**src/rtl/cpu_pkg.sv**
```systemverilog
// Shared core types for the fetch front end: widths, the canonical NOP and
// the fetch FSM encoding.
package cpu_pkg;

  localparam int XLEN = 64;
  localparam int ILEN = 32;
  localparam logic [ILEN-1:0] NOP_INST = 32'h0000_0013;

  typedef enum logic {
    RUN,
    DISCARD
  } fetch_state_e;

  // One buffered instruction; packed so it travels through a 96-bit FIFO.
  typedef struct packed {
    logic [ILEN-1:0] inst;
    logic [XLEN-1:0] pc;
  } fetch_entry_t;

  function automatic logic [XLEN-1:0] word_align(input logic [XLEN-1:0] a);
    return {a[XLEN-1:2], 2'b00};
  endfunction

endpackage

```
**src/rtl/fetch_queue_sync_fifo.sv**
```systemverilog
// Small synchronous FIFO with flush; head is read combinationally, and a
// push on full is accepted only when a pop frees the slot in the same cycle.
module sync_fifo #(
  parameter int WIDTH = 96,
  parameter int DEPTH = 4
) (
  input  logic             clk,
  input  logic             reset,
  input  logic             push_i,
  input  logic [WIDTH-1:0] data_i,
  input  logic             pop_i,
  input  logic             flush_i,
  output logic [WIDTH-1:0] data_o,
  output logic             full_o,
  output logic             empty_o,
  output logic [$clog2(DEPTH):0] count_o
);

  localparam int AW = $clog2(DEPTH);

  logic [WIDTH-1:0] mem_q [DEPTH];
  logic [AW:0]      wr_q, wr_d, rd_q, rd_d;
  logic             do_push, do_pop;

  assign empty_o = (wr_q == rd_q);
  assign full_o  = (wr_q[AW] != rd_q[AW]) && (wr_q[AW-1:0] == rd_q[AW-1:0]);
  assign count_o = wr_q - rd_q;
  assign data_o  = mem_q[rd_q[AW-1:0]];

  assign do_pop  = pop_i && !empty_o;
  assign do_push = push_i && (!full_o || do_pop);

  always_comb begin
    wr_d = wr_q;
    rd_d = rd_q;
    if (flush_i) begin
      wr_d = '0;
      rd_d = '0;
    end else begin
      if (do_push) wr_d = wr_q + 1'b1;
      if (do_pop)  rd_d = rd_q + 1'b1;
    end
  end

  always_ff @(posedge clk) begin
    if (reset) begin
      wr_q <= '0;
      rd_q <= '0;
    end else begin
      wr_q <= wr_d;
      rd_q <= rd_d;
    end
  end

  // Storage needs no reset: nothing is visible until a pointer says so.
  always_ff @(posedge clk) begin
    if (do_push && !flush_i) mem_q[wr_q[AW-1:0]] <= data_i;
  end

  a_no_overflow: assert property (@(posedge clk) disable iff (reset)
    (push_i && full_o && !flush_i) |-> pop_i);

endmodule

```
**src/rtl/fetch_queue.sv**
```systemverilog
// Instruction fetch front end: owns the fetch PC, issues credit-limited word
// reads, buffers responses with their PCs and flushes on redirect.
module fetch_queue
  import cpu_pkg::*;
#(
  parameter logic [XLEN-1:0] RESET_PC = '0,
  parameter int              DEPTH    = 4,
  parameter int              MAX_OUT  = 4
) (
  input  logic            clk,
  input  logic            reset,
  input  logic            redirect_valid,
  input  logic [XLEN-1:0] redirect_pc,
  output logic            imem_req,
  output logic [XLEN-1:0] imem_addr,
  input  logic            imem_gnt,
  input  logic            imem_rvalid,
  input  logic [ILEN-1:0] imem_rdata,
  output logic            inst_valid,
  input  logic            inst_ready,
  output logic [ILEN-1:0] inst_data,
  output logic [XLEN-1:0] inst_pc
);

  localparam int CW = $clog2(MAX_OUT + 1);
  localparam int OW = $clog2(DEPTH) + 1;
  localparam int SW = ((CW > OW) ? CW : OW) + 1;

  fetch_state_e    state_q, state_d;
  logic [XLEN-1:0] fetch_pc_q, fetch_pc_d;
  logic [XLEN-1:0] resp_pc_q, resp_pc_d;
  logic [CW-1:0]   out_q, out_d, disc_q, disc_d, out_nx;
  logic [OW-1:0]   occ;
  logic [SW-1:0]   live;
  logic            issue, drop, push, pop;
  logic            fifo_empty, fifo_full;
  fetch_entry_t    head, wr_entry;

  // Slots already promised: buffered entries plus responses that will be kept.
  assign live = SW'(occ) + SW'(out_q) - SW'(disc_q);

  assign imem_req  = !reset && !redirect_valid &&
                     (out_q < CW'(MAX_OUT)) && (live < SW'(DEPTH));
  assign imem_addr = fetch_pc_q;
  assign issue     = imem_req && imem_gnt;

  assign out_nx = out_q - CW'(imem_rvalid);
  assign drop   = imem_rvalid && (state_q == DISCARD);
  assign push   = imem_rvalid && !drop && !redirect_valid;
  assign pop    = inst_valid && inst_ready;

  assign wr_entry   = '{inst: imem_rdata, pc: resp_pc_q};
  assign inst_valid = !fifo_empty;
  assign inst_data  = fifo_empty ? NOP_INST  : head.inst;
  assign inst_pc    = fifo_empty ? resp_pc_q : head.pc;

  sync_fifo #(
    .WIDTH ($bits(fetch_entry_t)),
    .DEPTH (DEPTH)
  ) u_buf (
    .clk     (clk),
    .reset   (reset),
    .push_i  (push),
    .data_i  (wr_entry),
    .pop_i   (pop),
    .flush_i (redirect_valid),
    .data_o  (head),
    .full_o  (fifo_full),
    .empty_o (fifo_empty),
    .count_o (occ)
  );

  always_comb begin
    fetch_pc_d = fetch_pc_q;
    resp_pc_d  = resp_pc_q;
    out_d      = out_nx + CW'(issue);
    disc_d     = disc_q;
    state_d    = state_q;
    if (redirect_valid) begin
      // Everything still in flight belongs to the old path.
      fetch_pc_d = word_align(redirect_pc);
      resp_pc_d  = word_align(redirect_pc);
      out_d      = out_nx;
      disc_d     = out_nx;
      state_d    = (out_nx != '0) ? DISCARD : RUN;
    end else begin
      if (issue) fetch_pc_d = fetch_pc_q + 64'd4;
      if (push)  resp_pc_d  = resp_pc_q + 64'd4;
      if (drop) begin
        disc_d = disc_q - CW'(1);
        if (disc_q == CW'(1)) state_d = RUN;
      end
    end
  end

  always_ff @(posedge clk) begin
    if (reset) begin
      state_q    <= RUN;
      fetch_pc_q <= RESET_PC;
      resp_pc_q  <= RESET_PC;
      out_q      <= '0;
      disc_q     <= '0;
    end else begin
      state_q    <= state_d;
      fetch_pc_q <= fetch_pc_d;
      resp_pc_q  <= resp_pc_d;
      out_q      <= out_d;
      disc_q     <= disc_d;
    end
  end

  a_rvalid_has_out: assert property (@(posedge clk) disable iff (reset)
    imem_rvalid |-> (out_q != '0));
  a_out_bound: assert property (@(posedge clk) disable iff (reset)
    (out_q <= CW'(MAX_OUT)) && (disc_q <= out_q));
  a_state_tracks_disc: assert property (@(posedge clk) disable iff (reset)
    (state_q == DISCARD) == (disc_q != '0));
  a_keep_has_slot: assert property (@(posedge clk) disable iff (reset)
    (push && fifo_full) |-> pop);

endmodule

```
**config.mk**
```make
export PLATFORM = asap7
export DESIGN_NAME = fetch_queue
export DESIGN_NICKNAME = d
export VERILOG_FILES = /design/src/rtl/cpu_pkg.sv /design/src/rtl/fetch_queue_sync_fifo.sv /design/src/rtl/fetch_queue.sv
export SDC_FILE = /design/constraint.sdc
export NUM_CORES = 1
export LEC_CHECK = 0
export BUFFER_PORTS_ARGS = -buffer_cell BUFx2_ASAP7_75t_R
export CORE_ASPECT_RATIO = 1.2
export CORE_MARGIN = 1.5
export CORE_UTILIZATION = 33
export CORNER = BC
export CTS_BUF_LIST = BUFx2_ASAP7_75t_R
export DETAILED_ROUTE_END_ITERATION = 8
export HOLD_SLACK_MARGIN = 15.0
export PLACE_DENSITY = 0.48
export RECOVER_POWER = 25
export SLEW_MARGIN = 0
export SYNTH_ARGS = -nofsm -noshare
export SYNTH_HDL_FRONTEND = slang
export SYNTH_SLANG_ARGS = --single-unit
```
**constraint.sdc**
```tcl
# times in ps, capacitances in fF
create_clock -name clk -period 1130 [get_ports clk]
set_clock_uncertainty 15 [all_clocks]
set_input_delay 113 -clock clk [delete_from_list [all_inputs] [get_ports clk]]
set_output_delay 113 -clock clk [all_outputs]
set_load 3 [all_outputs]
```
==> results of run 1 <==
routing by layer:
layer	global-route usage (%)	share of wire, %	up-vias
M2	20.71	41	16040
M1	-	-	10960
M7	0	0	-
M4	3.694	11	238
M5	2.009	2.6	0
M3	17.02	45	1545
M6	0	0	0
power groups by stage:
stage	logic [mW]	registers, mW	clock network [mW]
floorplan	0.375	0.944	0
global placement	0.414	0.964	0
detailed placement	0.419	0.967	0
CTS	0.424	0.940	0.456
global route	0.447	0.946	0.483
finish	0.425	0.941	0.445
critical path: cells and delay by family, from the launching register on:
kind | cells | cell delay [ps]
buffers and inverters | 3 | 152
AND/OR/NAND/NOR | 1 | 68
AO/OA/AOI/OAI | 2 | 75
XOR/XNOR | 1 | 32
flip-flops | 1 | 64
worst max path at each step:
stage	from	to	slack (ps)	cells after the start
after floorplan	u_buf.wr_q[0]	imem_addr[22]	726	14
after global placement	u_buf.wr_q[1]	imem_addr[25]	570	12
after detailed placement	u_buf.wr_q[1]	imem_addr[25]	564	12
after CTS	u_buf.wr_q[1]	inst_pc[28]	470	7
after global routing	u_buf.wr_q[1]	inst_pc[28]	457	7
final	u_buf.wr_q[1]	inst_pc[28]	493	7
final cells by class:
| cell class | instances | area [sq um] | area share [%] |
|---|---|---|---|
| Clock buffer | 148 | 10.79 | 2.579 |
| Clock inverter | 19 | 1.196 | 0.2858 |
| Inverter | 290 | 12.70 | 3.035 |
| Multi-Input combinational cell | 2058 | 208.0 | 49.72 |
| Sequential cell | 515 | 150.2 | 35.90 |
| Tap cell | 348 | 10.15 | 2.425 |
| Tie cell | 4 | 0.1750 | 0.04182 |
| Timing Repair Buffer | 338 | 25.14 | 6.008 |
flip-flops by register name (all words and copies together) (netlist names), named ones only:
name	count
disc_q	3
imem_addr	62
out_q	3
resp_pc_q	62
state_q	1
u_buf.mem_q	376
u_buf.rd_q	3
u_buf.wr_q	3
cell families (layout without fill, tap and decap cells):
logic type | after synthesis | after routing | synth area share, %
compound gates | 1001 | 1001 | 27.70
xor+xnor | 44 | 44 | 1.796
fa+ha+maj | 4 | 4 | 0.2078
buf+inv | 578 | 795 | 8.815
flops | 515 | 515 | 38.23
other cells | 1 | 4 | 0.01113
simple gates | 1009 | 1009 | 23.24
through the flow:
step | hold WS [ps] | cell area (sq um)
finish | 20.75 | 418.4
detailed placement | 20.85 | 402.5
global route | 15.11 | 418.4
floorplan | 19.64 | 393.0
CTS | 15.24 | 418.2
global placement | 20.42 | 402.5
cells in the final DEF, fill, tap and decap left out, drive strengths merged, types with 43 or more instances in the layout:
| cell type | n |
|---|---|
| AO32 | 43 |
| AOI21 | 235 |
| OR3 | 101 |
| OA21 | 200 |
| AO21 | 226 |
| INV | 309 |
| BUF | 486 |
| NAND2 | 306 |
| AND2 | 308 |
| OR4 | 68 |
| DFFHQN | 515 |
| OA211 | 206 |
| OAI21 | 52 |
| NOR2 | 123 |
==> flow_metrics.env, run 1 <==
export IMPL_synth_area_sq_um=392.8
export IMPL_finalSetupTns_ps=0
export IMPL_clk_pin_slew_ps=18
export IMPL_port_buffers=257
export IMPL_end_kind="output port"
export IMPL_synthArstFlopShare_pct=0
export IMPL_hold_start="u_buf.mem_q[1][54]"
export IMPL_min_to="u_buf.mem_q[1][54]"
export IMPL_antenna_cells=0
export IMPL_grt_pass1_wl_microns=15740
export IMPL_avgSynthCellArea_sq_um=0.1246
export IMPL_p_total_mw=1.810
export IMPL_floorplan_die_area_sq_um=1407
export IMPL_htreeDepth=3
export IMPL_critPathLaunchType="register"
export IMPL_ys_warn_count=1
export IMPL_drc_errors=0
export IMPL_max_cap_violations=2
export IMPL_worst_slack_ps=493.1
export IMPL_p_switching_uw=543.9
export IMPL_postCtsHoldBufs=50
export IMPL_r2r_slack_ps=558
export IMPL_tightest_slew_ps=447.6
export IMPL_core_sq_um=1182
export IMPL_synth_distinct_cells=40
export IMPL_slowest_stage="INVx2"
export IMPL_synth_area_leaders="DFFHQNx1 38%, AOI21x1 7.0%, AND2x2 6.9%"
export IMPL_place_ws_ps=564.2
export IMPL_critical_path_class="reg2out"
export IMPL_boundaryPins=264
export IMPL_fillCellCount=5742
export IMPL_rr_worst_depth=12
export IMPL_r2r_start="u_buf.wr_q[1]"
export IMPL_placed_cells=3495
export IMPL_synth_flop_cell="DFFHQNx1"
export IMPL_cp_cell_sequence="XNOR2x2 > AND3x2 > INVx2 > BUFx3 > OA211x2 > AOI21x1 > BUFx2"
export IMPL_grt_usage_pct=8.876
export IMPL_wl_m4_microns=1138
export IMPL_seq_power_share_pct=52.0
export IMPL_min_period_ps=636.9
export IMPL_rows=139
export IMPL_clk_latency_ps=93
export IMPL_num_vias=28780
export IMPL_crit_fanout=61
export IMPL_finish_utilization_pct=35.41
export IMPL_synthCells=3152
export IMPL_hpwl_microns=6894
export IMPL_final_cells=3720
export IMPL_grt_ovfl_total=0
export IMPL_rsz0062_at_grt="no"
export IMPL_cts_made_buffers=94
export IMPL_syn2layout_area_growth_pct=6.502
export IMPL_drt_antenna_violating_nets=0
export IMPL_slowest_delay_ps=68
export IMPL_synth_most_common_cell="DFFHQNx1"
export IMPL_p_leak_nw=265.6
export IMPL_worstHoldPathType="reg2reg"
export IMPL_cts_resized=0
export IMPL_layout_drive_gt1_share_pct=38.91
export IMPL_grt_pass1_vias=26660
export IMPL_synth_commonest_cells="515 x DFFHQNx1, 308 x AND2x2, 306 x NAND2x1"
export IMPL_gp_congestion=0.5391
export IMPL_violations="max-capacitance violations, max-slew violations"
export IMPL_status="finished with violations"
export IMPL_synth_seq_cells=515
export IMPL_fin_nets=3407
export IMPL_crit_required_ps=1002
export IMPL_clock_path_buffers=3
export IMPL_synth_largest_area_cell="DFFHQNx1"
export IMPL_dr_wl_m3_microns=4847
export IMPL_cts_tree="done"
export IMPL_rr_endpoint="imem_addr[25]"
export IMPL_wl_m2_microns=4402
export IMPL_fmax_ghz=1.570
export IMPL_final_max_slew_violation_count=177
export IMPL_drtIter0Drc=611
export IMPL_fin_crit_sh_pct=56.37
export IMPL_clkPwrFrac_pct=24.6
export IMPL_cts_sinks=515
export IMPL_die_h_microns=40.80
export IMPL_dieWidth_microns=34.50
export IMPL_initial_core_util_pct=33.25
export IMPL_wirelength_microns=10660
export IMPL_grt_max_degree=142
export IMPL_setup_viol=0
export IMPL_cts_setup_buffers=0
export IMPL_comb_power_share_pct=23.5
export IMPL_swShare_pct=30.04
export IMPL_ir_drop_v=0.0009751
export IMPL_drt_pass1_iterations=4
export IMPL_hold_violations=0
export IMPL_internal_power_mw=1.266
export IMPL_synth_sequential_area_ratio_pct=38.23
export IMPL_slew_headroom_pct=-39.87
export IMPL_wire_per_inst_microns=2.866
export IMPL_crit_arrival_ps=509
export IMPL_whs_path_depth=1
export IMPL_viasPerCell=7.737
export IMPL_cts_root_buf="BUFx2"
export IMPL_pwr_density_cell_nw_per_um2=4327
export IMPL_synth_top_area_share_pct=38.23
Power figures use the tool's default switching activity.
==> inputs of run 2 (changes only) <==
--- a/config.mk
+++ b/config.mk
@@ -5,6 +5,7 @@
 export SDC_FILE = /design/constraint.sdc
 export NUM_CORES = 1
 export LEC_CHECK = 0
+export ABC_AREA = 1
 export BUFFER_PORTS_ARGS = -buffer_cell BUFx2_ASAP7_75t_R
 export CORE_ASPECT_RATIO = 1.2
 export CORE_MARGIN = 1.5
==> constraint.sdc (replaced) <==
# times in ps, capacitances in fF
create_clock -name clk -period 630 [get_ports clk]
set_clock_uncertainty 15 [all_clocks]
set_input_delay 63 -clock clk [delete_from_list [all_inputs] [get_ports clk]]
set_output_delay 63 -clock clk [all_outputs]
set_load 3 [all_outputs]
==> flow_metrics.env, run 2 <==
export IMPL_cp_common_cell="BUFx2"
export IMPL_comb_power_share_pct=23.6
export IMPL_cts_resized=0
export IMPL_ir_drop_v=0.002254
export IMPL_grt_usage_pct=8.938
export IMPL_die_h_microns=40.94
export IMPL_worstHoldPathType="in2reg"
export IMPL_grt_max_degree=84
export IMPL_htreeDepth=3
export IMPL_clkPwrFrac_pct=24.9
export IMPL_tightest_slew_ps=309.1
export IMPL_drt_pass1_iterations=3
export IMPL_fillCellCount=6308
export IMPL_pwr_density_cell_nw_per_um2=6808
export IMPL_cts_setup_buffers=0
export IMPL_hpwl_microns=7010
export IMPL_slowest_delay_ps=91
export IMPL_wirelength_microns=10770
export IMPL_crit_start="u_buf.rd_q[2]"
export IMPL_dr_wl_m3_microns=4976
export IMPL_hold_start="redirect_pc[35]"
export IMPL_synth_distinct_cells=37
export IMPL_r2r_start="u_buf.wr_q[1]"
export IMPL_final_cells=4356
export IMPL_viasPerCell=7.013
export IMPL_cp_cell_sequence="XNOR2x2 > AND3x1 > INVx1 > BUFx2 > AO21x1 > BUFx2"
export IMPL_core_sq_um=1194
export IMPL_synth_most_common_cell="AO21x1"
export IMPL_max_cap_violations=1
export IMPL_critical_path_class="reg2out"
export IMPL_synth_comb_area_leader="compound AO/OA/AOI/OAI gates"
export IMPL_finalSetupTns_ps=0
export IMPL_final_max_slew_violation_count=0
export IMPL_cts_made_buffers=94
export IMPL_drc_errors=0
export IMPL_gp_congestion=0.5332
export IMPL_grt_pass1_wl_microns=16020
export IMPL_port_buffers=257
export IMPL_swShare_pct=30.16
export IMPL_end_kind="output port"
export IMPL_synthArstFlopShare_pct=0
export IMPL_p_leak_nw=281.9
export IMPL_placed_cells=3643
export IMPL_synth_area_sq_um=395.8
export IMPL_fin_crit_sh_pct=82.50
export IMPL_num_vias=30550
export IMPL_postCtsHoldBufs=542
export IMPL_status="finished with violations"
export IMPL_cts_root_buf="BUFx2"
export IMPL_wl_m4_microns=888
export IMPL_placed_area_sq_um=412.4
export IMPL_critPathLaunchType="register"
export IMPL_synth_top_area_share_pct=37.95
export IMPL_wire_per_inst_microns=2.472
export IMPL_synth_sequential_area_ratio_pct=37.95
export IMPL_antenna_cells=0
export IMPL_crit_required_ps=552
export IMPL_final_cell_mix="947 x BUFx2, 524 x AO21x1, 514 x DFFHQNx1, 452 x NAND2x1, 402 x NOR2x1"
export IMPL_boundaryPins=264
export IMPL_avgSynthCellArea_sq_um=0.1233
export IMPL_synth_seq_cells=515
export IMPL_ys_warn_count=1
export IMPL_syn2layout_area_growth_pct=17.15
export IMPL_cts_sinks=515
export IMPL_synth_commonest_cells="524 x AO21x1, 515 x DFFHQNx1, 451 x NAND2x1"
export IMPL_slowest_stage="INVx1"
export IMPL_synth_adder_area_share_pct=0.2063
export IMPL_cts_tree="done"
export IMPL_dieWidth_microns=34.61
export IMPL_drt_antenna_violating_nets=0
export IMPL_synth_xor_xnor_area_share_pct=1.017
export IMPL_fin_nets=4042
export IMPL_seq_power_share_pct=51.5
export IMPL_internal_power_mw=2.204
export IMPL_clk_pin_slew_ps=22
export IMPL_rows=140
export IMPL_synth_simple_gate_area_share_pct=26.43
export IMPL_crit_arrival_ps=442
export IMPL_largest_reg_flops=376
export IMPL_wl_m2_microns=4681
export IMPL_synth_compound_area_share_pct=27.65
export IMPL_p_switching_uw=951.8
export IMPL_hold_violations=0
export IMPL_min_period_ps=519.7
export IMPL_floorplan_die_area_sq_um=1417
export IMPL_final_common_cell="BUFx2"
export IMPL_crit_fanout=36
export IMPL_drtIter0Drc=475
export IMPL_initial_core_util_pct=33.14
export IMPL_clk_latency_ps=93
export IMPL_layout_drive_gt1_share_pct=33.48
export IMPL_violations="max-capacitance violations"
export IMPL_clock_path_buffers=3
export IMPL_setup_viol=0
export IMPL_synth_flop_cell="DFFHQNx1"
export IMPL_synth_largest_area_cell="DFFHQNx1"
export IMPL_synthCells=3211
export IMPL_grt_pass1_vias=28590
export IMPL_rsz0062_at_grt="no"
export IMPL_final_area_sq_um=463.6
export IMPL_slew_headroom_pct=3.418
export IMPL_fmax_ghz=1.924
export IMPL_synth_area_leaders="DFFHQNx1 38%, AO21x1 12%, NAND2x1 10%"
export IMPL_grt_ovfl_total=0
[run 2: cell count changes in the layout (fill, tap and decap cells not counted), sizes merged, moves of 41 or more]
| cell | change |
|---|---|
| BUF | +509 |
| AO21 | +299 |
| NOR2 | +282 |
| AND2 | -257 |
| OA211 | -204 |
| NAND2 | +150 |
| AND3 | +119 |
| INV | -91 |
| OR3 | -90 |
| OR4 | -41 |
[run 2: path summary, 6_finish.rpt]
kind                                           end  slack, ps  cells past startpoint
worst min-delay path                 resp_pc_q[35]         29                      8
worst min register to register  u_buf.mem_q[1][88]         30                      2
worst max-delay path                    inst_pc[9]        110                      6
worst max register to register  u_buf.mem_q[2][90]        111                     10
[run 2: layer usage]
layer | GRT usage (%) | vias to the layer above | part of all wire [%]
M1 | - | 12240 | -
M2 | 21.35 | 16950 | 43
M3 | 17.66 | 1153 | 46
M4 | 2.867 | 206 | 8.2
M5 | 1.727 | 0 | 2.1
M6 | 0 | 0 | 0
M7 | 0 | - | 0
[run 2: power by group through the flow]
stage	Clock (mW)	Sequential (mW)	Combinational (mW)
2_1_floorplan	0	1.66	0.565
3_3_place_gp	0	1.67	0.659
3_5_place_dp	0	1.67	0.661
4_1_cts	0.807	1.62	0.746
5_1_grt	0.854	1.63	0.783
6_report	0.787	1.62	0.746
[run 2: kinds of logic after synthesis]
family                     Yosys count
and+or+nand+nor                   1149
AOI/OAI and AO/OA                 1095
DFF                                515
buffers and inverters              422
xor gates and xnor gates            25
adders and majority gates            4
other                                1
[run 2: stage by stage]
stage	total power, mW	setup slack, ps	hold slack, ps	util (%)
after global placement	2.331	149.8	29.92	34.53
after detailed placement	2.332	148.6	29.80	34.53
after floorplan	2.221	209.2	28.76	-
after global routing	3.270	73.40	15.07	38.83
final	3.156	110.3	29.32	38.83
after CTS	3.177	124.6	15.41	38.83
[run 2: final cells by class]
| type | instances | area [sq um] | share of cell area [%] |
|---|---|---|---|
| clock buffer | 141 | 10.28 | 2.217 |
| clock inverter | 24 | 1.458 | 0.3145 |
| inverter | 194 | 8.588 | 1.852 |
| multi-input combinational | 2273 | 218.6 | 47.14 |
| sequential | 515 | 150.2 | 32.40 |
| tap | 351 | 10.24 | 2.208 |
| tie | 4 | 0.1750 | 0.03774 |
| timing repair buffer | 854 | 64.12 | 13.83 |
[run 2: worst max-delay path: cells and delay by family (launching register included)]
family	cells	cell delay, ps
xor gates and xnor gates	1	48
DFF	1	45
AOI/OAI and AO/OA	1	28
and+or+nand+nor	1	28
buffers and inverters	3	179
==> inputs of run 3 (changes only) <==
==> constraint.sdc (replaced) <==
# times in ps, capacitances in fF
create_clock -name clk -period 525 [get_ports clk]
set_clock_uncertainty 15 [all_clocks]
set_input_delay 52.5 -clock clk [delete_from_list [all_inputs] [get_ports clk]]
set_output_delay 52.5 -clock clk [all_outputs]
set_load 3 [all_outputs]
==> flow_metrics.env, run 3 (synthesis results as in run 2) <==
export IMPL_cts_root_buf="BUFx2"
export IMPL_grt_pass1_wl_microns=16270
export IMPL_postCtsHoldBufs=689
export IMPL_finalSetupTns_ps=0
export IMPL_slew_headroom_pct=22.73
export IMPL_wire_per_inst_microns=2.405
export IMPL_drtIter0Drc=558
export IMPL_final_cell_mix="1,093 x BUFx2, 525 x AO21x1, 514 x DFFHQNx1, 452 x NAND2x1, 402 x NOR2x1"
export IMPL_crit_arrival_ps=570
export IMPL_grt_pass1_vias=28970
export IMPL_min_period_ps=497.4
export IMPL_port_buffers=257
export IMPL_rsz0062_at_grt="no"
export IMPL_wl_m2_microns=4832
export IMPL_cp_common_cell="FAx1"
export IMPL_slowest_stage="FAx1"
export IMPL_cts_tree="done"
export IMPL_wl_m4_microns=876
export IMPL_fin_nets=4196
export IMPL_dr_wl_m3_microns=4922
export IMPL_final_cells=4511
export IMPL_final_max_slew_violation_count=0
export IMPL_floorplan_die_area_sq_um=1417
export IMPL_swShare_pct=30.28
export IMPL_p_leak_nw=289.8
export IMPL_rows=140
export IMPL_worstHoldPathType="reg2reg"
export IMPL_drt_pass1_iterations=4
export IMPL_fin_crit_sh_pct=94.75
export IMPL_syn2layout_area_growth_pct=20.04
export IMPL_hold_violations=0
export IMPL_clock_path_buffers=3
export IMPL_largest_reg_flops=376
export IMPL_viasPerCell=6.953
export IMPL_grt_ovfl_total=0
export IMPL_placed_area_sq_um=413.3
export IMPL_setup_viol=0
export IMPL_cts_made_buffers=94
export IMPL_clk_pin_slew_ps=19
export IMPL_crit_required_ps=597
export IMPL_drt_antenna_violating_nets=0
export IMPL_final_area_sq_um=475.1
export IMPL_end_kind="register"
export IMPL_core_sq_um=1194
export IMPL_placed_cells=3650
export IMPL_cts_sinks=515
export IMPL_critPathBufInv=5
export IMPL_layout_drive_gt1_share_pct=35.91
export IMPL_antenna_cells=0
export IMPL_initial_core_util_pct=33.14
export IMPL_p_switching_mw=1.156
export IMPL_pwr_density_cell_nw_per_um2=8033
export IMPL_die_h_microns=40.94
export IMPL_ir_drop_v=0.002116
export IMPL_hpwl_microns=7088
export IMPL_internal_power_mw=2.660
export IMPL_seq_power_share_pct=51.0
export IMPL_cts_resized=0
export IMPL_final_common_cell="BUFx2"
export IMPL_grt_usage_pct=9.020
export IMPL_boundaryPins=264
export IMPL_crit_fanout=26
export IMPL_comb_power_share_pct=24.1
export IMPL_max_cap_violations=0
export IMPL_cp_top_family="adder cells"
export IMPL_num_vias=31360
export IMPL_cp_cell_sequence="INVx1 > NOR2x1 > FAx1 > FAx1 > AO21x1 > AOI22x1 > FAx1 > XNOR2x2 > AND4x1 > NAND2x1 > AND2x2 > INVx1 > BUFx6f > OA21x2 > BUFx2 > AOI21x1 > BUFx2"
export IMPL_status="complete, no violations"
export IMPL_critPathLaunchType="register"
export IMPL_grt_max_degree=83
export IMPL_dieWidth_microns=34.61
export IMPL_wirelength_microns=10850
export IMPL_htreeDepth=3
export IMPL_clk_latency_ps=92
export IMPL_cts_setup_buffers=0
export IMPL_fmax_ghz=2.010
export IMPL_tightest_slew_ps=247.3
export IMPL_gp_congestion=0.5369
export IMPL_slowest_delay_ps=57
export IMPL_drc_errors=0
export IMPL_critical_path_class="reg2reg"
export IMPL_whs_ps=30.11
export IMPL_clkPwrFrac_pct=24.8
==> run 3: path summary, 6_finish.rpt <==
check / end / from / depth (start not counted) / slack [ps]
worst min register to register: u_buf.mem_q[1][76] / u_buf.mem_q[1][76] / 2 / 30
worst min-delay path: u_buf.mem_q[1][76] / u_buf.mem_q[1][76] / 2 / 30
worst max register to register: imem_addr[44] / u_buf.wr_q[0] / 17 / 28
worst max-delay path: imem_addr[44] / u_buf.wr_q[0] / 17 / 28
==> run 3: routing by layer <==
metal	share of wire (%)	track usage, %	up-vias
M1	-	-	12550
M2	45	22.14	17420
M3	45	17.36	1202
M4	8.1	2.854	194
M5	2.0	1.729	0
M6	0	0	0
M7	0	0	-
==> run 3: worst reg2reg max path, stage by stage, from the launching register on <==
cell and delay (ps):
DFFHQNx1 52, INVx1 18, NOR2x1 13, FAx1 56
FAx1 58, AO21x1 24, AOI22x1 13, FAx1 18
XNOR2x2 25, AND4x1 25, NAND2x1 15, AND2x2 21
INVx1 28, BUFx6f 31, OA21x2 40, BUFx2 14
AOI21x1 7, BUFx2 21
==> run 3: final cells by class <==
type | count | area (sq um)
flip-flops and latches | 515 | 150.2
tie cells | 4 | 0.1750
well taps | 351 | 10.24
clock buffers | 138 | 10.06
multi-input cells | 2273 | 218.6
repair buffers | 1008 | 75.54
inverters | 194 | 8.573
fillers | 6284 | 719.0
clock inverters | 28 | 1.735
==> run 3: through the flow <==
step / setup WS (ps) / power (mW) / utilization [%]
2_1_floorplan: 104.2 / 2.665 / -
3_3_place_gp: 56.55 / 2.800 / 34.61
6_report: 27.58 / 3.816 / 39.79
3_5_place_dp: 51.37 / 2.800 / 34.61
4_1_cts: 21.42 / 3.845 / 39.80
5_1_grt: 9.011 / 3.959 / 39.79
==> run 3: power by group through the flow <==
stage,sequential [mW],combinational [mW],clock [mW]
finish,1.95,0.920,0.948
global route,1.96,0.966,1.03
detailed placement,2.01,0.794,0
floorplan,1.99,0.677,0
global placement,2.01,0.793,0
CTS,1.95,0.921,0.975
